Note: the PDK is modified. The flow below ran on IHP SG13G2 with a modified .lib file, in which the cells' delays, pin capacitances and power were randomly rescaled. The results are therefore not those of the original IHP SG13G2. The other PDK files (.lef, .gds, wire RC) are unchanged.

<file path="config.mk">
export PLATFORM = ihp-sg13g2
export DESIGN_NAME = oled_page_streamer
export DESIGN_NICKNAME = d
export VERILOG_FILES = /design/src/rtl/oled_pkg.sv /design/src/rtl/oled_byte_slot.sv /design/src/rtl/oled_page_streamer.sv
export SDC_FILE = /design/constraint.sdc
export NUM_CORES = 1
export LEC_CHECK = 0
export BUFFER_PORTS_ARGS = -buffer_cell sg13g2_buf_2
export CORE_MARGIN = 22
export CORE_UTILIZATION = 53
export CTS_BUF_LIST = sg13g2_buf_16
export CTS_CLUSTER_DIAMETER = 150
export DETAILED_ROUTE_END_ITERATION = 12
export HOLD_SLACK_MARGIN = 0.03
export LIB_FILES = /design/modified/sg13g2_stdcell_typ_1p20V_25C.lib
export MAX_ROUTING_LAYER = Metal4
export PLACE_DENSITY = 0.85
export SLEW_MARGIN = 15
export SYNTH_ARGS = -nofsm -noshare
export SYNTH_HDL_FRONTEND = slang
export SYNTH_SLANG_ARGS = --single-unit
</file>
<file path="constraint.sdc">
create_clock -name clk -period 1.3 [get_ports clk]
set_clock_uncertainty 0.1 [all_clocks]
set_input_delay 0 -clock clk [delete_from_list [all_inputs] [get_ports clk]]
set_output_delay 0 -clock clk [all_outputs]
set_load 0.01 [all_outputs]
</file>
<file path="src/rtl/oled_pkg.sv">
// Shared constants, controller opcodes and streamer state encoding
// for the OLED framebuffer-to-display path.
package oled_pkg;

  localparam int H_PIXELS = 128;
  localparam int V_PIXELS = 64;
  localparam int PAGES    = V_PIXELS / 8;

  localparam logic [7:0] CMD_SET_PAGE = 8'hB0;
  localparam logic [7:0] CMD_COL_LO   = 8'h00;
  localparam logic [7:0] CMD_COL_HI   = 8'h10;

  typedef enum logic [2:0] {
    S_IDLE,
    S_WAIT_FB,
    S_CMD,
    S_RD_REQ,
    S_RD_WAIT,
    S_RD_GAP,
    S_DONE
  } state_t;

endpackage

</file>
<file path="src/rtl/oled_byte_slot.sv">
// One-entry valid/ready holding register for a display byte and its dc flag.
// Reloads in the same cycle it drains, so a full stream needs no bubbles.
module oled_byte_slot (
  input  logic       clk,
  input  logic       rst,
  input  logic       load,
  input  logic [7:0] load_data,
  input  logic       load_dc,
  input  logic       out_ready,
  output logic       out_valid,
  output logic [7:0] out_data,
  output logic       out_dc,
  output logic       free
);

  assign free = !out_valid || out_ready;

  always_ff @(posedge clk) begin
    if (rst) begin
      out_valid <= 1'b0;
      out_data  <= 8'h00;
      out_dc    <= 1'b0;
    end else if (load) begin
      out_valid <= 1'b1;
      out_data  <= load_data;
      out_dc    <= load_dc;
    end else if (out_ready) begin
      out_valid <= 1'b0;
    end
  end

endmodule

</file>
<file path="src/rtl/oled_page_streamer.sv">
// Walks the framebuffer page by page with column reads and streams
// GDDRAM bytes (optionally led by page/column commands) to the SPI driver.
module oled_page_streamer #(
  parameter int H_PIXELS       = oled_pkg::H_PIXELS,
  parameter int V_PIXELS       = oled_pkg::V_PIXELS,
  parameter bit EMIT_PAGE_CMDS = 1'b1,
  parameter int COL_OFFSET     = 0
) (
  input  logic       clk,
  input  logic       rst,
  input  logic       start,
  output logic       busy,
  output logic       frame_done,
  input  logic       fb_ready,
  input  logic       fb_busy,
  output logic       fb_re,
  output logic [7:0] fb_r_xpos,
  output logic [7:0] fb_r_ypos,
  output logic       fb_r_mode,
  input  logic       fb_r_data_valid,
  input  logic [7:0] fb_dout,
  output logic       out_valid,
  input  logic       out_ready,
  output logic [7:0] out_data,
  output logic       out_dc
);

  import oled_pkg::*;

  localparam logic [6:0] LAST_COL  = 7'(H_PIXELS - 1);
  localparam logic [2:0] LAST_PAGE = 3'(V_PIXELS / 8 - 1);
  localparam logic [7:0] COL_OFF   = 8'(COL_OFFSET);

  state_t     state;
  logic [2:0] page;
  logic [6:0] col;
  logic [1:0] cmd_idx;
  logic       slot_free;
  logic       ld;
  logic       ld_dc;
  logic [7:0] ld_data;
  logic [7:0] cmd_byte;

  assign fb_r_xpos = {1'b0, col};
  assign fb_r_ypos = {2'b00, page, 3'b000};
  assign fb_r_mode = 1'b1;

  always_comb begin
    cmd_byte = CMD_SET_PAGE | {5'b0, page};
    case (cmd_idx)
      2'd1:    cmd_byte = CMD_COL_LO | {4'b0, COL_OFF[3:0]};
      2'd2:    cmd_byte = CMD_COL_HI | {4'b0, COL_OFF[7:4]};
      default: cmd_byte = CMD_SET_PAGE | {5'b0, page};
    endcase
  end

  always_comb begin
    ld      = 1'b0;
    ld_data = cmd_byte;
    ld_dc   = 1'b0;
    if (state == S_CMD && slot_free) begin
      ld = 1'b1;
    end
    if (state == S_RD_WAIT && fb_r_data_valid && slot_free) begin
      ld      = 1'b1;
      ld_data = fb_dout;
      ld_dc   = 1'b1;
    end
  end

  always_ff @(posedge clk) begin
    if (rst) begin
      state      <= S_IDLE;
      busy       <= 1'b0;
      frame_done <= 1'b0;
      fb_re      <= 1'b0;
      page       <= 3'd0;
      col        <= 7'd0;
      cmd_idx    <= 2'd0;
    end else begin
      frame_done <= 1'b0;
      case (state)
        S_IDLE: begin
          if (start) begin
            busy    <= 1'b1;
            page    <= 3'd0;
            col     <= 7'd0;
            cmd_idx <= 2'd0;
            state   <= S_WAIT_FB;
          end
        end
        S_WAIT_FB: begin
          if (fb_ready) begin
            cmd_idx <= 2'd0;
            state   <= EMIT_PAGE_CMDS ? S_CMD : S_RD_REQ;
          end
        end
        S_CMD: begin
          if (slot_free) begin
            if (cmd_idx == 2'd2) begin
              cmd_idx <= 2'd0;
              state   <= S_RD_REQ;
            end else begin
              cmd_idx <= cmd_idx + 2'd1;
            end
          end
        end
        // never start a read on top of an in-flight write
        S_RD_REQ: begin
          if (!fb_busy) begin
            fb_re <= 1'b1;
            state <= S_RD_WAIT;
          end
        end
        S_RD_WAIT: begin
          if (fb_r_data_valid && slot_free) begin
            fb_re <= 1'b0;
            state <= S_RD_GAP;
          end
        end
        S_RD_GAP: begin
          if (col == LAST_COL) begin
            col <= 7'd0;
            if (page == LAST_PAGE) begin
              state <= S_DONE;
            end else begin
              page  <= page + 3'd1;
              state <= EMIT_PAGE_CMDS ? S_CMD : S_RD_REQ;
            end
          end else begin
            col   <= col + 7'd1;
            state <= S_RD_REQ;
          end
        end
        S_DONE: begin
          if (slot_free) begin
            frame_done <= 1'b1;
            busy       <= 1'b0;
            state      <= S_IDLE;
          end
        end
        default: state <= S_IDLE;
      endcase
    end
  end

  oled_byte_slot u_slot (
    .clk       (clk),
    .rst       (rst),
    .load      (ld),
    .load_data (ld_data),
    .load_dc   (ld_dc),
    .out_ready (out_ready),
    .out_valid (out_valid),
    .out_data  (out_data),
    .out_dc    (out_dc),
    .free      (slot_free)
  );

endmodule

</file>
<file path="ihp-sg13g2_excerpts/config.mk">
# Some lines of ihp-sg13g2/config.mk
# The design's config.mk overrides what is set with ?=.
export DONT_USE_CELLS += \
sg13g2_lgcp_1 \
sg13g2_sighold \
sg13g2_slgcp_1 \
sg13g2_dfrbp_2
export CORE_MARGIN ?= 17.5
export PLACE_DENSITY ?= 0.65
export MIN_ROUTING_LAYER    ?= Metal2
export MAX_ROUTING_LAYER    ?= Metal5
</file>
<file path="ihp-sg13g2_excerpts/tech.lef">
# Some lines of ihp-sg13g2/lef/sg13g2_tech.lef
LAYER Metal1
  TYPE ROUTING ;
  DIRECTION HORIZONTAL ;
  PITCH 0.42 ;
  WIDTH 0.16 ;
END Metal1
LAYER Metal2
  TYPE ROUTING ;
  DIRECTION VERTICAL ;
  PITCH 0.48 ;
  WIDTH 0.20 ;
END Metal2
LAYER Metal3
  TYPE ROUTING ;
  DIRECTION HORIZONTAL ;
  PITCH 0.42 ;
  WIDTH 0.20 ;
END Metal3
LAYER Metal4
  TYPE ROUTING ;
  DIRECTION VERTICAL ;
  PITCH 0.48 ;
  WIDTH 0.20 ;
END Metal4
LAYER Metal5
  TYPE ROUTING ;
  DIRECTION HORIZONTAL ;
  PITCH 0.42 ;
  WIDTH 0.20 ;
END Metal5
# Some lines of ihp-sg13g2/lef/sg13g2_stdcell.lef
SITE CoreSite
  CLASS CORE ;
  SIZE 0.48 BY 3.78 ;
END CoreSite
</file>
<file path="ihp-sg13g2_excerpts/setRC.tcl">
# Some lines of ihp-sg13g2/setRC.tcl
# kohm/um and pF/um, for estimates until the routed wires are extracted.
set_layer_rc -layer Metal2 -resistance 2.53519E-03 -capacitance 1.69121E-04
set_layer_rc -layer Metal3 -resistance 1.54329E-03 -capacitance 1.82832E-04
set_layer_rc -layer Metal4 -resistance 6.31424E-04 -capacitance 1.66454E-04
set_layer_rc -layer Metal5 -resistance 6.84051E-04 -capacitance 8.57431E-05
set_wire_rc -signal -resistance 2.07259E-03 -capacitance 1.73072E-04
set_wire_rc -clock -resistance 2.48603E-03 -capacitance 1.44812E-04
</file>
<file path="ihp-sg13g2_excerpts/modified/cells.lib">
/* Modified .lib (not the original IHP SG13G2 values) */
/* Excerpt of the modified library that the flow read. It holds, for a selection of cell families,
   the type with the most instances after synthesis (run 1). It also covers part of the worst setup
   path after layout (run 1). Some of that path's arcs have their delay table, with only the index
   points near the path's slews and loads. Further tables are examples, with their first few index
   points only. Everything else is left out. */
/* /design/modified/sg13g2_stdcell_typ_1p20V_25C.lib (modified) */
library (sg13g2_stdcell_typ_1p20V_25C) {
  delay_model : table_lookup;
  capacitive_load_unit (1,pf);
  leakage_power_unit : "1pW";
  time_unit : "1ns";
  voltage_unit : "1V";
  nom_voltage : 1.2;
  power_lut_template (POWER_7x7ds1) {
    variable_1 : input_transition_time;
    variable_2 : total_output_net_capacitance;
  }
  lu_table_template (TIMING_DELAY_7x7ds1) {
    variable_1 : input_net_transition;
    variable_2 : total_output_net_capacitance;
  }
  power_lut_template (passive_POWER_7x1ds1) {
    variable_1 : input_transition_time;
  }
  cell (sg13g2_a21oi_1) {
    area : 9.072;
    cell_leakage_power : 84.713;
    pin (Y) {
      direction : "output";
      function : "!((A1*A2)+B1)";
      max_capacitance : 0.3;
      timing () {
        related_pin : "A1";
        timing_sense : negative_unate;
        timing_type : combinational;
        cell_rise (TIMING_DELAY_7x7ds1) {
          index_1 ("0.0186, 0.0966");
          index_2 ("0.001, 0.0234");
          values ( \
            "0.0361209, 0.137601", \
            "0.0559388, 0.162595" \
          );
        }
      }
      internal_power () {
        related_pin : "B1";
        rise_power (POWER_7x7ds1) {
          index_1 ("0.0186, 0.0966, 0.174");
          index_2 ("0.001, 0.0234");
          values ( \
            "0.00187406, 0.00224798", \
            "0.00182439, 0.00204001", \
            "0.00195308, 0.00197604" \
          );
        }
      }
    }
    pin (A1) {
      direction : "input";
      capacitance : 0.00268239;
      rise_capacitance : 0.00265747;
      fall_capacitance : 0.00270731;
    }
    pin (A2) {
      direction : "input";
      capacitance : 0.00271405;
      rise_capacitance : 0.00275528;
      fall_capacitance : 0.00267281;
    }
    pin (B1) {
      direction : "input";
      capacitance : 0.00256168;
      rise_capacitance : 0.00262443;
      fall_capacitance : 0.00249893;
    }
  }
  cell (sg13g2_and2_1) {
    area : 9.072;
    cell_leakage_power : 114.216;
    pin (X) {
      direction : "output";
      function : "(A*B)";
      max_capacitance : 0.3;
      timing () {
        related_pin : "A";
        timing_sense : positive_unate;
        timing_type : combinational;
        cell_rise (TIMING_DELAY_7x7ds1) {
          index_1 ("0.0186, 0.0966, 0.174");
          index_2 ("0.001, 0.0234");
          values ( \
            "0.0742532, 0.151292", \
            "0.110306, 0.188434", \
            "0.133964, 0.213018" \
          );
        }
      }
    }
    pin (A) {
      direction : "input";
      capacitance : 0.00221203;
      rise_capacitance : 0.0022136;
      fall_capacitance : 0.00221044;
    }
    pin (B) {
      direction : "input";
      capacitance : 0.00220642;
      rise_capacitance : 0.00225286;
      fall_capacitance : 0.00215998;
    }
  }
  cell (sg13g2_buf_1) {
    area : 7.2576;
    cell_leakage_power : 52.9522;
    pin (X) {
      direction : "output";
      function : "A";
      max_capacitance : 0.3;
      timing () {
        related_pin : "A";
        timing_sense : positive_unate;
        timing_type : combinational;
        cell_rise (TIMING_DELAY_7x7ds1) {
          index_1 ("0.0186, 0.0966, 0.174");
          index_2 ("0.001, 0.0234, 0.039");
          values ( \
            "0.0387667, 0.0899457, 0.123935", \
            "0.06472, 0.116398, 0.150443", \
            "0.0809546, 0.133208, 0.167188" \
          );
        }
      }
    }
    pin (A) {
      direction : "input";
      capacitance : 0.00158437;
      rise_capacitance : 0.00160491;
      fall_capacitance : 0.00156383;
    }
  }
  cell (sg13g2_dfrbpq_1) {
    area : 48.9888;
    cell_leakage_power : 250.153;
    pin (Q) {
      direction : "output";
      function : "IQ";
      max_capacitance : 0.3;
      timing () {
        related_pin : "CLK";
        timing_sense : non_unate;
        timing_type : rising_edge;
        cell_rise (TIMING_DELAY_7x7ds1) {
          index_1 ("0.0186, 0.0966, 0.174");
          index_2 ("0.001, 0.0234");
          values ( \
            "0.109418, 0.155089", \
            "0.135718, 0.181791", \
            "0.153686, 0.199675" \
          );
        }
      }
    }
    pin (CLK) {
      direction : "input";
      capacitance : 0.00188338;
      rise_capacitance : 0.00201916;
      fall_capacitance : 0.00172498;
      internal_power () {
        rise_power (passive_POWER_7x1ds1) {
          index_1 ("0.0186, 0.0966, 0.174");
          values ( \
            "0.00695948, 0.00671611, 0.00673275" \
          );
        }
      }
    }
    pin (D) {
      direction : "input";
      capacitance : 0.000965342;
      rise_capacitance : 0.00095848;
      fall_capacitance : 0.00097221;
    }
    pin (RESET_B) {
      direction : "input";
      capacitance : 0.00345893;
      rise_capacitance : 0.00346568;
      fall_capacitance : 0.0034533;
    }
    ff (IQ,IQN) {
      clear : "RESET_B'";
      clocked_on : "CLK";
      next_state : "D";
    }
  }
  cell (sg13g2_inv_1) {
    area : 5.4432;
    cell_leakage_power : 51.6626;
    pin (Y) {
      direction : "output";
      function : "!(A)";
      max_capacitance : 0.3;
      timing () {
        related_pin : "A";
        timing_sense : negative_unate;
        timing_type : combinational;
        cell_rise (TIMING_DELAY_7x7ds1) {
          index_1 ("0.0186, 0.0966, 0.174");
          index_2 ("0.001, 0.0234");
          values ( \
            "0.0166574, 0.0687665", \
            "0.0322651, 0.103177", \
            "0.040062, 0.130434" \
          );
        }
      }
    }
    pin (A) {
      direction : "input";
      capacitance : 0.0025807;
      rise_capacitance : 0.00262728;
      fall_capacitance : 0.00253414;
    }
  }
  cell (sg13g2_mux2_1) {
    area : 18.144;
    cell_leakage_power : 211.852;
    pin (X) {
      direction : "output";
      function : "(!S*A0)+(S*A1)";
      max_capacitance : 0.3;
      timing () {
        related_pin : "A0";
        timing_sense : positive_unate;
        timing_type : combinational;
        cell_rise (TIMING_DELAY_7x7ds1) {
          index_1 ("0.0186, 0.0966");
          index_2 ("0.001, 0.0234");
          values ( \
            "0.0715415, 0.135491", \
            "0.103701, 0.167952" \
          );
        }
      }
    }
    pin (A0) {
      direction : "input";
      capacitance : 0.00272494;
      rise_capacitance : 0.00276655;
      fall_capacitance : 0.00268332;
    }
    pin (A1) {
      direction : "input";
      capacitance : 0.00282692;
      rise_capacitance : 0.00286836;
      fall_capacitance : 0.00278547;
    }
    pin (S) {
      direction : "input";
      capacitance : 0.0049493;
      rise_capacitance : 0.00499466;
      fall_capacitance : 0.00490395;
    }
  }
  cell (sg13g2_nand2_1) {
    area : 7.2576;
    cell_leakage_power : 54.4346;
    pin (Y) {
      direction : "output";
      function : "!(A*B)";
      max_capacitance : 0.3;
    }
    pin (A) {
      direction : "input";
      capacitance : 0.00265506;
      rise_capacitance : 0.00269343;
      fall_capacitance : 0.00261668;
    }
    pin (B) {
      direction : "input";
      capacitance : 0.00273987;
      rise_capacitance : 0.00284835;
      fall_capacitance : 0.00263138;
    }
  }
  cell (sg13g2_nand3_1) {
    area : 9.072;
    pin (Y) {
      direction : "output";
      function : "!(A*B*C)";
      max_capacitance : 0.3;
      timing () {
        related_pin : "C";
        timing_sense : negative_unate;
        timing_type : combinational;
        cell_fall (TIMING_DELAY_7x7ds1) {
          index_1 ("0.0966, 0.174, 0.3294");
          index_2 ("0.001, 0.0234");
          values ( \
            "0.0804061, 0.21705", \
            "0.0968923, 0.242678", \
            "0.119552, 0.286566" \
          );
        }
      }
    }
    pin (A) {
      direction : "input";
      capacitance : 0.00264939;
      rise_capacitance : 0.00268248;
      fall_capacitance : 0.0026163;
    }
    pin (B) {
      direction : "input";
      capacitance : 0.00276873;
      rise_capacitance : 0.00286572;
      fall_capacitance : 0.00267174;
    }
    pin (C) {
      direction : "input";
      capacitance : 0.00274084;
      rise_capacitance : 0.00285223;
      fall_capacitance : 0.00262944;
    }
  }
  cell (sg13g2_nand4_1) {
    area : 10.8864;
    pin (Y) {
      direction : "output";
      function : "!(A*B*C*D)";
      max_capacitance : 0.3;
      timing () {
        related_pin : "C";
        timing_sense : negative_unate;
        timing_type : combinational;
        cell_fall (TIMING_DELAY_7x7ds1) {
          index_1 ("0.0186, 0.0966, 0.174");
          index_2 ("0.001, 0.0234, 0.039");
          values ( \
            "0.076814, 0.249401, 0.368232", \
            "0.101695, 0.278489, 0.397725", \
            "0.11908, 0.303775, 0.423684" \
          );
        }
      }
    }
    pin (A) {
      direction : "input";
      capacitance : 0.00264135;
      rise_capacitance : 0.00267027;
      fall_capacitance : 0.00261241;
    }
    pin (B) {
      direction : "input";
      capacitance : 0.00276951;
      rise_capacitance : 0.00285842;
      fall_capacitance : 0.00268059;
    }
    pin (C) {
      direction : "input";
      capacitance : 0.00278674;
      rise_capacitance : 0.00288735;
      fall_capacitance : 0.00268614;
    }
    pin (D) {
      direction : "input";
      capacitance : 0.00275939;
      rise_capacitance : 0.00287157;
      fall_capacitance : 0.00264723;
    }
  }
  cell (sg13g2_nor2_1) {
    area : 7.2576;
    cell_leakage_power : 60.5342;
    pin (Y) {
      direction : "output";
      function : "!(A+B)";
      max_capacitance : 0.3;
      internal_power () {
        related_pin : "B";
        rise_power (POWER_7x7ds1) {
          index_1 ("0.0186, 0.0966, 0.174");
          index_2 ("0.001, 0.0234");
          values ( \
            "0.00191086, 0.00226826", \
            "0.0018395, 0.00205158", \
            "0.00197131, 0.00203266" \
          );
        }
      }
    }
    pin (A) {
      direction : "input";
      capacitance : 0.00228051;
      rise_capacitance : 0.00225914;
      fall_capacitance : 0.00230189;
    }
    pin (B) {
      direction : "input";
      capacitance : 0.00218929;
      rise_capacitance : 0.00224458;
      fall_capacitance : 0.00213401;
    }
  }
  cell (sg13g2_nor3_1) {
    area : 9.072;
    pin (Y) {
      direction : "output";
      function : "!(A+B+C)";
      max_capacitance : 0.3;
      timing () {
        related_pin : "C";
        timing_sense : negative_unate;
        timing_type : combinational;
        cell_rise (TIMING_DELAY_7x7ds1) {
          index_1 ("0.0186, 0.0966");
          index_2 ("0.001, 0.0234");
          values ( \
            "0.0670634, 0.312202", \
            "0.0975122, 0.34809" \
          );
        }
      }
    }
    pin (A) {
      direction : "input";
      capacitance : 0.00225823;
      rise_capacitance : 0.0022276;
      fall_capacitance : 0.00228886;
    }
    pin (B) {
      direction : "input";
      capacitance : 0.00226669;
      rise_capacitance : 0.00225949;
      fall_capacitance : 0.00227391;
    }
    pin (C) {
      direction : "input";
      capacitance : 0.00217407;
      rise_capacitance : 0.00223214;
      fall_capacitance : 0.002116;
    }
  }
  cell (sg13g2_o21ai_1) {
    area : 9.072;
    cell_leakage_power : 121.574;
    pin (Y) {
      direction : "output";
      function : "!((A1+A2)*B1)";
      max_capacitance : 0.3;
      timing () {
        related_pin : "A1";
        timing_sense : negative_unate;
        timing_type : combinational;
        cell_rise (TIMING_DELAY_7x7ds1) {
          index_1 ("0.0186, 0.0966");
          index_2 ("0.001, 0.0234, 0.039");
          values ( \
            "0.078873, 0.26388, 0.390561", \
            "0.112511, 0.302118, 0.429133" \
          );
        }
      }
    }
    pin (A1) {
      direction : "input";
      capacitance : 0.00293325;
      rise_capacitance : 0.00301384;
      fall_capacitance : 0.00285266;
    }
    pin (A2) {
      direction : "input";
      capacitance : 0.00290632;
      rise_capacitance : 0.00306896;
      fall_capacitance : 0.00274368;
    }
    pin (B1) {
      direction : "input";
      capacitance : 0.00279238;
      rise_capacitance : 0.00287067;
      fall_capacitance : 0.00271409;
    }
  }
  cell (sg13g2_or2_1) {
    area : 9.072;
    cell_leakage_power : 80.4265;
    pin (X) {
      direction : "output";
      function : "(A+B)";
      max_capacitance : 0.3;
      timing () {
        related_pin : "A";
        timing_sense : positive_unate;
        timing_type : combinational;
        cell_rise (TIMING_DELAY_7x7ds1) {
          index_1 ("0.0186, 0.0966, 0.174");
          index_2 ("0.001, 0.0234");
          values ( \
            "0.0648217, 0.140692", \
            "0.10756, 0.184032", \
            "0.135122, 0.212594" \
          );
        }
      }
    }
    pin (A) {
      direction : "input";
      capacitance : 0.00239469;
      rise_capacitance : 0.00238552;
      fall_capacitance : 0.00240384;
    }
    pin (B) {
      direction : "input";
      capacitance : 0.00222821;
      rise_capacitance : 0.00227849;
      fall_capacitance : 0.00217791;
    }
  }
  cell (sg13g2_tiehi) {
    area : 7.2576;
    cell_leakage_power : 37.1623;
    pin (L_HI) {
      direction : "output";
      function : "1";
    }
  }
  cell (sg13g2_xnor2_1) {
    area : 14.5152;
    cell_leakage_power : 103.227;
    pin (Y) {
      direction : "output";
      function : "!(A^B)";
      max_capacitance : 0.3;
      timing () {
        related_pin : "A";
        timing_sense : non_unate;
        timing_type : combinational;
        cell_rise (TIMING_DELAY_7x7ds1) {
          index_1 ("0.0186, 0.0966");
          index_2 ("0.001, 0.0234");
          values ( \
            "0.0342695, 0.117441", \
            "0.0516208, 0.137707" \
          );
        }
      }
    }
    pin (A) {
      direction : "input";
      capacitance : 0.00567801;
      rise_capacitance : 0.00571153;
      fall_capacitance : 0.00564449;
    }
    pin (B) {
      direction : "input";
      capacitance : 0.00513919;
      rise_capacitance : 0.00516071;
      fall_capacitance : 0.00511768;
    }
  }
}
</file>
(results with the modified .lib)
* Use of the excerpt's cells after synthesis (run 1)
** Cells by type
- dfrbpq_1 :: number 28, area 1371.7 µm²
- a21oi_1 :: number 24, area 217.7 µm²
- nor2_1 :: number 18, area 130.6 µm²
- buf_1 :: number 14, area 101.6 µm²
- nand2_1 :: number 14, area 101.6 µm²
- o21ai_1 :: number 13, area 117.9 µm²
- inv_1 :: number 6, area 32.7 µm²
- nand4_1 :: number 5, area 54.4 µm²
- and2_1 :: number 5, area 45.4 µm²
- nand3_1 :: number 5, area 45.4 µm²
- nor3_1 :: number 3, area 27.2 µm²
- mux2_1 :: number 2, area 36.3 µm²
- xnor2_1 :: number 1, area 14.5 µm²
- or2_1 :: number 1, area 9.1 µm²
- tiehi :: number 1, area 7.3 µm²
- types not in the excerpt (11) :: number 41, area 466.0 µm²
- total :: number 181, area 2779.3 µm²

* Cell delays on the worst setup path of the routed design (run 1)
With extracted wires. A load is pins plus wire; the timer also models wire resistance, so a delay can differ from the table's value at that load.
** Start of the path
- Kind :: reg2reg
- Launch clock arrival :: 0.0955 ns
** Arc by arc
- dfrbpq_1 :: pins CLK->Q, transitions rise->rise, wire delay to the input 0.0000 ns, input slew 0.0158 ns, fanout 5, load capacitance 0.0221 pF, arc delay 0.1513 ns
- nand4_1 :: pins C->Y, transitions rise->fall, wire delay to the input 0.0003 ns, input slew 0.0677 ns, fanout 4, load capacitance 0.0142 pF, arc delay 0.1960 ns
- nor2_1 :: pins A->Y, transitions fall->rise, wire delay to the input 0.0002 ns, input slew 0.1820 ns, fanout 6, load capacitance 0.0224 pF, arc delay 0.2766 ns
- nand3_1 :: pins C->Y, transitions rise->fall, wire delay to the input 0.0002 ns, input slew 0.2575 ns, fanout 1, load capacitance 0.0022 pF, arc delay 0.1175 ns
- nor2b_1 :: pins B_N->Y, transitions fall->fall, wire delay to the input 0.0000 ns, input slew 0.0624 ns, fanout 1, load capacitance 0.0026 pF, arc delay 0.0996 ns
- nor3_1 :: pins C->Y, transitions fall->rise, wire delay to the input 0.0000 ns, input slew 0.0370 ns, fanout 1, load capacitance 0.0045 pF, arc delay 0.1125 ns
** At the end point
- Data arrival time :: 1.0497 ns
- Data required time :: 1.1959 ns
- Path slack :: 0.1462 ns

(results with the modified .lib)
==> run metrics, run 1 <==
Die X-Extent=116.4 microns; crit-path max FO=6; Max Fclk=866.7 MHz; sequential area share after synthesis=around half; # diodes=0; Root Buffer=buf_16; minimum clock period=1154 ps; Final Hold Fails=0; Post-Syn Area=about 2800 sq um; Max Cap Viol=0; max-fanout violation count=0; die area=between 10000 and 15000 sq um; maximum vdd drop=roughly 0.0053 V; Slew @ Worst Pin=257.5 ps; mux contribution to synthesized area=under 10%; GRT Total Usage=8.757%; initial antenna violation count=0; Setup crit start kind=register; final worst-path cycle share=88.76%; I/O Buffers=37; crit path max-delay cell type=nor2_1; Clock Tree Buf Depth=2; Synth Area per Inst=~15 sq um; Starting Density=between 50% and 60%; 1st-pass router iterations=4; unrepaired setup endpoints after global routing=false; Pleak=between 50 and 60 nW; setup TNS=0 ps; Clock Latency Late Sink=roughly 100 ps; CTS H-tree depth=2; routed vias/inst=5.660; Netlist cell types=26; status=finished, final reports clean; Slew headroom=between 80% and 90%; power per cell area=between 400 and 500 nW/um^2; Post-CTS Setup Bufs=0; crit end category=register; largest family of logic cells by synthesized area=simple AND/OR/NAND/NOR gates; Ports=between 40 and 50; Fin Hold WS=99.97 ps; gpl congestion=0.6536; Detailed Route Iter0 Violations=a little under 100; Tap Cells=0; post-synthesis compound-gate area fraction=18.66%; synth warn=1; Avg WL per Cell=about 23 microns; Simple-Gate Fraction of Synth Area=a little under a quarter; Hold Crit Class=in -> reg; pin count of the biggest net entering global routing=9; critical path cell sequence=nand4_1, nor2_1, nand3_1, nor2b_1, nor3_1; Net count, final=approximately 280; Sink Count=28; drt drc=0; dpl hpwl=around 4500 microns; Core Area=approximately 4900 sq um; Final Setup Violations=0; row count=18; Seq cells post-synth=28; first-pass GRT wire length=around 9500 microns; Critical Path AT=1050 ps; total congestion overflow=0; TritonCTS clock tree=done; clock-pin slew on the worst setup and hold paths=20 ps; Critical Path Max Stage Delay=about 280 ps; PostCTS Resize Cnt=0; total number of vias=1483; CP required=between 1000 and 1500 ps; remaining antenna violation count=0; fin. max-slew vios=0; Post-Synthesis Cells=181; CTS buffer count=5; Post-Route WL=between 5000 and 6000 microns; CP Class=reg -> reg; post-synthesis xor/xnor area fraction=less than 1%; utilization after layout=75.93%; chip height=116.4 microns; Area Overhead vs Synth=33.81%; share of layout cells above drive strength 1=between 10% and 20%; vias in the first global route=between 1000 and 1500
[final timing paths]
path / from / endpoint / slack (ps) / depth (start not counted)
max: col[2] / page[0] / 150 / 5
min: start / page[2] / 100 / 4
max reg2reg: col[2] / page[0] / 150 / 5
min reg2reg: fb_re / fb_re / 110 / 2
[area by class of cell]
| class | count | area, sq um |
|---|---|---|
| clock buffers | 5 | 226.8 |
| fillers | 207 | 1179 |
| inverters | 6 | 32.66 |
| multi-input cells | 128 | 1232 |
| flip-flops and latches | 28 | 1372 |
| tie cells | 35 | 254.0 |
| repair buffers | 60 | 602.4 |
[layout by cell type (no fill, tap or decap), drive strengths merged]
| cell type | synthesis | final |
|---|---|---|
| nor2b | 6 | 6 |
| inv | 6 | 6 |
| tielo | 1 | 6 |
| a21o | 1 | 1 |
| dlygate4sd3 | 0 | 11 |
| dfrbpq | 28 | 28 |
| xnor2 | 1 | 1 |
| nor2 | 18 | 18 |
| nand2b | 8 | 8 |
| a21oi | 24 | 24 |
| nor3 | 3 | 3 |
| a22oi | 9 | 9 |
| nand4 | 5 | 5 |
| and4 | 2 | 2 |
| nand2 | 14 | 14 |
| or2 | 1 | 1 |
| and2 | 5 | 5 |
| nand3 | 5 | 5 |
| nand3b | 5 | 5 |
| tiehi | 1 | 29 |
| buf | 17 | 54 |
| mux2 | 2 | 2 |
| nor4 | 1 | 1 |
| a221oi | 5 | 5 |
| o21ai | 13 | 13 |
[layer usage]
layer	up-vias	GRT usage [%]	wire length, microns
Metal1	785	-	-
Metal2	661	16.94	3289
Metal3	37	9.186	2459
Metal5	-	-	0
Metal4	0	0	242
[cell usage after synthesis]
| library cell | number | area, sq um |
|---|---|---|
| inv_1 | 6 | 32.66 |
| nand2b_1 | 8 | 72.58 |
| o21ai_1 | 13 | 117.9 |
| tiehi | 1 | 7.258 |
| tielo | 1 | 7.258 |
| buf_1 | 14 | 101.6 |
| and2_1 | 5 | 45.36 |
| nor4_2 | 1 | 21.77 |
| nor2_1 | 18 | 130.6 |
| nand4_1 | 5 | 54.43 |
| nor3_1 | 3 | 27.22 |
| nor2b_1 | 4 | 36.29 |
| or2_1 | 1 | 9.072 |
| nand2_1 | 14 | 101.6 |
| and4_1 | 2 | 29.03 |
| nand3_1 | 5 | 45.36 |
| a21oi_1 | 24 | 217.7 |
| xnor2_1 | 1 | 14.52 |
| buf_2 | 3 | 27.22 |
| nand3b_1 | 5 | 63.50 |
| a22oi_1 | 9 | 97.64 |
| mux2_1 | 2 | 36.29 |
| a221oi_1 | 5 | 72.58 |
| nor2b_2 | 2 | 25.40 |
| dfrbpq_1 | 28 | 1372 |
| a21o_1 | 1 | 12.70 |
[flip-flops by register name (all words and copies together), names as in the netlist, 2 cells and up]
name	count
u_slot.out_data	8
cmd_idx	2
state	3
col	7
page	3
[where the power goes]
part / total (W) / internal (W) / switching [W]
Combinational: 0.000348 / 0.000131 / 0.000217
Clock: 0.000550 / 0.000369 / 0.000181
Sequential: 0.000821 / 0.000794 / 0.0000274
[critical path, delay by kind of cell, from the launching register on]
family / cells / cell delay, ps
DFF: 1 / 150
and+or+nand+nor: 5 / 810
[cells by family after synthesis]
group	after synthesis
AO/OA/AOI/OAI	52
multiplexers	2
XOR/XNOR	1
AND/OR/NAND/NOR	73
flip-flops	28
buffers and inverters	23
other	2
[per-stage QoR]
step | power, W | std cells | area (sq um) | setup slack (ps)
CTS | 0.001725 | 262 | 3720 | 162.8
global placement | 0.001142 | 246 | 3313 | 241.5
finish | 0.001719 | 262 | 3720 | 146.2
detailed placement | 0.001152 | 246 | 3313 | 169.4
floorplan | 0.001048 | 214 | 3019 | 196.3
global route | 0.001804 | 262 | 3720 | 40.61
[repair_timing]
| item | CTS | global route |
|---|---|---|
| endpoints found under the setup margin | 0 | 0 |
| hold buffers | 11 | 0 |
| endpoints found under the hold margin | 13 | 0 |
Note: power is estimated with default switching activity, not from simulation.
==> run 2: changes to the inputs <==
ABC_AREA = 1   (was unset)
(results with the modified .lib)
==> run 2 against run 1 <==
  * Synthesized cell count up 7.7%
  * Sequential cell count unchanged
  * Hold slack worse by 38 ps
  * Die area up 0.45%
  * Clock power about the same
  * Cell count up 5.7%
  * Clock-buffer cell count unchanged
  * Sequential share of layout area unchanged
  * Utilization down 4.5 points
  * Final area unchanged
  * First-iteration DRC count up 7.1%
  * Sequential power up 11%
  * Largest cell class unchanged
  * Highest routed layer unchanged
==> run metrics, run 2 <==
register name with the most flops=u_slot.out_data; maximum vdd drop=around 0.011 V; routed vias/inst=approximately 5.4; Netlist cell types=25; GRT Total Usage=8.470%; Fin Hold WS=between 60 and 70 ps; part of the power in the clock network=27.1%; commonest cells in the synthesized netlist=nand2_1 (34), a21oi_1 (29), dfrbpq_1 (28); Avg WL per Cell=between 20 and 25 microns; 1st-pass router iterations=4; post-route cell area=between 3000 and 4000 sq um; Metal2 WL=3513 microns; number of flip-flops under the largest register name=8; minimum clock period=around 1100 ps; Area Overhead vs Synth=32.86%; Max Fclk=898.2 MHz; Synth area leaders=dfrbpq_1 (49%), a21oi_1 (9.4%), nand2_1 (8.8%); Sink Count=28; most common cell after layout, fill and taps aside=buf_2; Slew headroom=about 90%; Root Buffer=buf_16; unrepaired setup endpoints after global routing=false; # diodes=0; crit path max-delay cell type=nand4_1; P_int=between 0.001 and 0.0015 W; min-delay src=start; status=finished, final reports clean; dpl cell area=about 3300 sq um; synth warn=1; utilization after layout=~71%; # fillers=254; I/O Buffers=37; worst setup path start=col[1]; top cell family by delay on the critical path=simple AND/OR/NAND/NOR gates; max-fanout violation count=0; Seq cells post-synth=28; Core Area=between 5000 and 6000 sq um; Slew @ Worst Pin=roughly 250 ps; Critical Path Max Stage Delay=250 ps; biggest regs=u_slot.out_data: 8 flops, col: 7 flops; final worst-path cycle share=between 80% and 90%; Metal3 routed WL=2232 microns; Clock Latency Late Sink=100 ps; critical path cell sequence=nand3_1, nor2b_2, nand4_1, a21oi_2, nand2_1, a21oi_1; Max Cap Viol=0; drt drc=0; total congestion overflow=0; Main synth FF type=dfrbpq_1; dpl hpwl=4513 microns; initial antenna violation count=0; Critical Path AT=~1000 ps; fin. max-slew vios=0; power per cell area=approximately 550 nW/um^2; Detailed Route Iter0 Violations=~110; CTS H-tree depth=2; TritonCTS clock tree=done; CTS buffer count=5; Buf+Inv Stages, Crit Path=0; Synth Area per Inst=14.36 sq um; FF-to-FF Start=col[1]; Final Hold Fails=0; most common cell in the netlist=nand2_1; Metal4 wire length=about 180 microns; remaining antenna violation count=0; Post-Route WL=slightly below 6000 microns; sequential power share=44.9%; Clock Tree Buf Depth=2; clock-pin slew on the worst setup and hold paths=20 ps; share of layout cells above drive strength 1=between 20% and 30%; vias in the first global route=between 1000 and 1500; crit-path max FO=6; total number of vias=1500; CP required=~1200 ps; Hold Crit Class=in -> reg; Starting Density=53.78%; Synth area leader=dfrbpq_1; Post-Syn Area=2800 sq um; Tap Cells=0; top-area cell type share of the netlist area=about half; first-pass GRT wire length=~9400 microns; Combinational Power Share=~28%; pin count of the biggest net entering global routing=9; sequential area share after synthesis=between 40% and 50%; Post-Synthesis Cells=a little under 200; Net count, final=294; switching pwr=0.0006305 W; chip height=116.7 microns; gpl congestion=just over 0.6; Final Setup Violations=0; most frequent cells in the layout=buf_2 (37), nand2_1 (34), a21oi_1 (29), tiehi (29), dfrbpq_1 (28); CP Class=reg -> reg; Ports=45; Pleak=69.64 nW; Setup crit start kind=register; Die X-Extent=about 120 microns; crit end category=register; die area=13610 sq um; setup TNS=0 ps; row count=19; Sw Share=around 31%
-- run 2: path summary, 6_finish.rpt --
path | to | slack (ps) | cells after the start
max reg2reg | page[0] | 190 | 6
min | busy | 60 | 4
max | page[0] | 190 | 6
min reg2reg | u_slot.out_dc | 110 | 2
-- run 2: what timing repair did --
| action | CTS | global route |
|---|---|---|
| hold buffers | 11 | 0 |
| setup buffers | 0 | 0 |
| endpoints found under the hold margin | 15 | 0 |
| resized for setup | 0 | 0 |
-- run 2: cells by family (layout without fill, tap and decap cells) --
family                 after synthesis  in the layout  synth area share, %
and+or+nand+nor                     84             84                25.34
AOI/OAI and AO/OA                   45             45                15.74
buffers and inverters               36             85                9.398
other                                2             35               0.5185
DFF                                 28             28                49.00
-- run 2: area by class of cell --
cell class	count	area, sq um	share of cell area (%)
Multi-Input combinational cell	129	1150	30.93
Timing Repair Buffer	56	573.4	15.41
Tie cell	35	254.0	6.829
Clock buffer	5	226.8	6.098
Inverter	24	143.3	3.854
Sequential cell	28	1372	36.88
-- run 2: power groups by stage --
stage / clock network, W / logic [W] / registers [W]
floorplan: 0 / 0.000395 / 0.000907
global placement: 0 / 0.000528 / 0.000909
detailed placement: 0 / 0.000535 / 0.000913
finish: 0.000549 / 0.000569 / 0.000911
CTS: 0.000560 / 0.000562 / 0.000913
global route: 0.000588 / 0.000646 / 0.000921
-- run 2: through the flow --
stage	instances	setup slack, ps	power [W]
2_1_floorplan	228	370.4	0.001302
3_3_place_gp	261	250.6	0.001438
3_5_place_dp	261	239.3	0.001448
4_1_cts	277	213.2	0.002035
5_1_grt	277	59.94	0.002155
6_report	277	186.7	0.002030
-- run 2: worst min-delay path: stages --
cell and delay (ps):
buf_2 50, nand2_1 50, buf_1 90, a21oi_1 50
-- run 2: per-layer routing --
metal	track usage (%)	share of wire [%]	vias up
Metal1	-	-	800
Metal2	17.20	59	662
Metal3	8.275	38	38
Metal4	0	3.0	0
Metal5	-	0	-
==> run 3: changes to the inputs <==
CAP_MARGIN = 40   (was unset)
clock period = 1.2 ns   (was 1.3 ns; I/O delays follow)
(results with the modified .lib)
==> run 3 against run 2 <==
  * First-iteration DRC count grew 1.9%
  * Final area down 0.24%
  * Wire length is essentially flat
  * Sequential cell count did not move
  * Hold slack worse by 22 ps
  * Global-route usage unchanged
  * Cell count unchanged
  * Clock-buffer cell count did not move
  * Critical endpoint is now page[1]
==> run metrics, run 3 (synthesis gave the netlist of run 2 again) <==
Hold Crit Class=in -> reg; Clock Tree Buf Depth=2; Max Fclk=just under 1000 MHz; Avg WL per Cell=between 20 and 25 microns; Detailed Route Iter0 Violations=roughly 110; CP Class=reg -> reg; die area=between 10000 and 15000 sq um; chip height=116.7 microns; Buf+Inv Stages, Crit Path=1; final worst-path cycle share=86.07%; Core Area=between 5000 and 6000 sq um; Die X-Extent=116.7 microns; pin count of the biggest net entering global routing=9; maximum vdd drop=roughly 0.0089 V; power per cell area=approximately 590 nW/um^2; Max Cap Viol=0; CTS buffer count=5; fin worst setup slack=about 170 ps; Starting Density=53.78%; Slew @ Worst Pin=about 210 ps; Setup crit start kind=register; number of flip-flops under the largest register name=8; Final Hold Fails=0; crit end category=register; drt drc=0; # diodes=0; Tap Cells=0; critical path cell sequence=nand3_1, nor2b_2, nand4_1, a21oi_2, inv_1, nand2_1, a21oi_1; PostCTS Resize Cnt=0; remaining antenna violation count=0; Worst path depth=7; row count=19; Hold Path Depth=4; crit-path max FO=7; Post-Route WL=approximately 5900 microns; fin. max-slew vios=0; Clock Latency Late Sink=~100 ps; CTS H-tree depth=2; Final Setup Violations=0; initial antenna violation count=0; hold_buf cts=10; Pleak=~72 nW; total congestion overflow=0; Critical Path AT=about 950 ps; gpl congestion=around 0.6; Area Overhead vs Synth=32.53%; Multi-input gate area=between 1000 and 1500 sq um; most common cell after layout, fill and taps aside=buf_2; clock-pin slew on the worst setup and hold paths=roughly 20 ps; total number of vias=1507; Root Buffer=buf_16; minimum clock period=1033 ps; register name with the most flops=u_slot.out_data; I/O Buffers=37; most frequent cells in the layout=buf_2 (37), nand2_1 (34), a21oi_1 (29), tiehi (29), dfrbpq_1 (28); status=finished, final reports clean; routed vias/inst=between 5 and 6; share of layout cells above drive strength 1=20.22%; Net count, final=between 200 and 300; vias in the first global route=1504; dpl hpwl=4424 microns; GRT Total Usage=8.470%; TritonCTS clock tree=done; Post-CTS Setup Bufs=0; unrepaired setup endpoints after global routing=false; 1st-pass router iterations=4; Ports=45; # fillers=between 200 and 250; Setup WS pre-CTS=between 100 and 150 ps; R2R depth=7; biggest regs=u_slot.out_data: 8 flops, col: 7 flops; first-pass GRT wire length=approximately 9400 microns; Sink Count=28; sequential standard cell area=1372 sq um; CP required=between 1000 and 1500 ps; Slew headroom=91.68%; max-fanout violation count=0; top cell family by delay on the critical path=simple AND/OR/NAND/NOR gates; Critical Path Max Stage Delay=between 200 and 250 ps; crit path max-delay cell type=nand4_1; setup TNS=0 ps
-- run 3: changes by cell type in the layout (fill, tap and decap cells not counted) --
| cell | delta |
|---|---|
| buf_1 | +1 |
| dlygate4sd3_1 | -1 |
-- run 3: path summary, 6_finish.rpt --
kind                            startpoint                to  slack (ps)
worst max-delay path                col[0]           page[1]         170
worst min-delay path             out_ready  u_slot.out_valid          40
worst max register to register      col[0]           page[1]         170
worst min register to register        busy              busy         120
-- run 3: per-layer routing --
layer / track usage (%) / vias to the layer above / wire (microns)
Metal2: 17.13 / 685 / 3434
Metal1: - / 796 / -
Metal4: 0 / 0 / 137
Metal3: 8.327 / 26 / 2345
Metal5: - / - / 0
-- run 3: stage by stage --
| stage | instance area, sq um | total power, W | cells | utilization [%] | hold slack [ps] |
|---|---|---|---|---|---|
| final | 3710 | 0.002193 | 277 | 71.28 | 40.01 |
| after global routing | 3710 | 0.002328 | 277 | 71.28 | 51.40 |
| after CTS | 3710 | 0.002191 | 277 | 71.28 | 32.80 |
| after detailed placement | 3320 | 0.001569 | 262 | 63.79 | 31.02 |
| after global placement | 3320 | 0.001556 | 262 | 63.79 | 33.18 |
| after floorplan | 3039 | 0.001410 | 228 | - | -0.1407 |
-- run 3: area by class of cell --
class,instances,area share (%)
Sequential cell,28,36.97
Multi-Input combinational cell,129,31.00
Timing Repair Buffer,56,15.21
Tie cell,35,6.846
Clock buffer,5,6.112
Inverter,24,3.863
-- run 3: report_power, final --
part,internal (W),total (W),switching [W]
combinational,0.000199,0.000614,0.000415
clock,0.000400,0.000598,0.000198
sequential,0.000917,0.000982,0.0000651
total,0.00152,0.00219,0.000678
-- run 3: worst min-delay path, delay by kind of cell --
kind	cells	cell delay [ps]
buf+inv	2	70
simple gates	1	80
compound gates	1	60
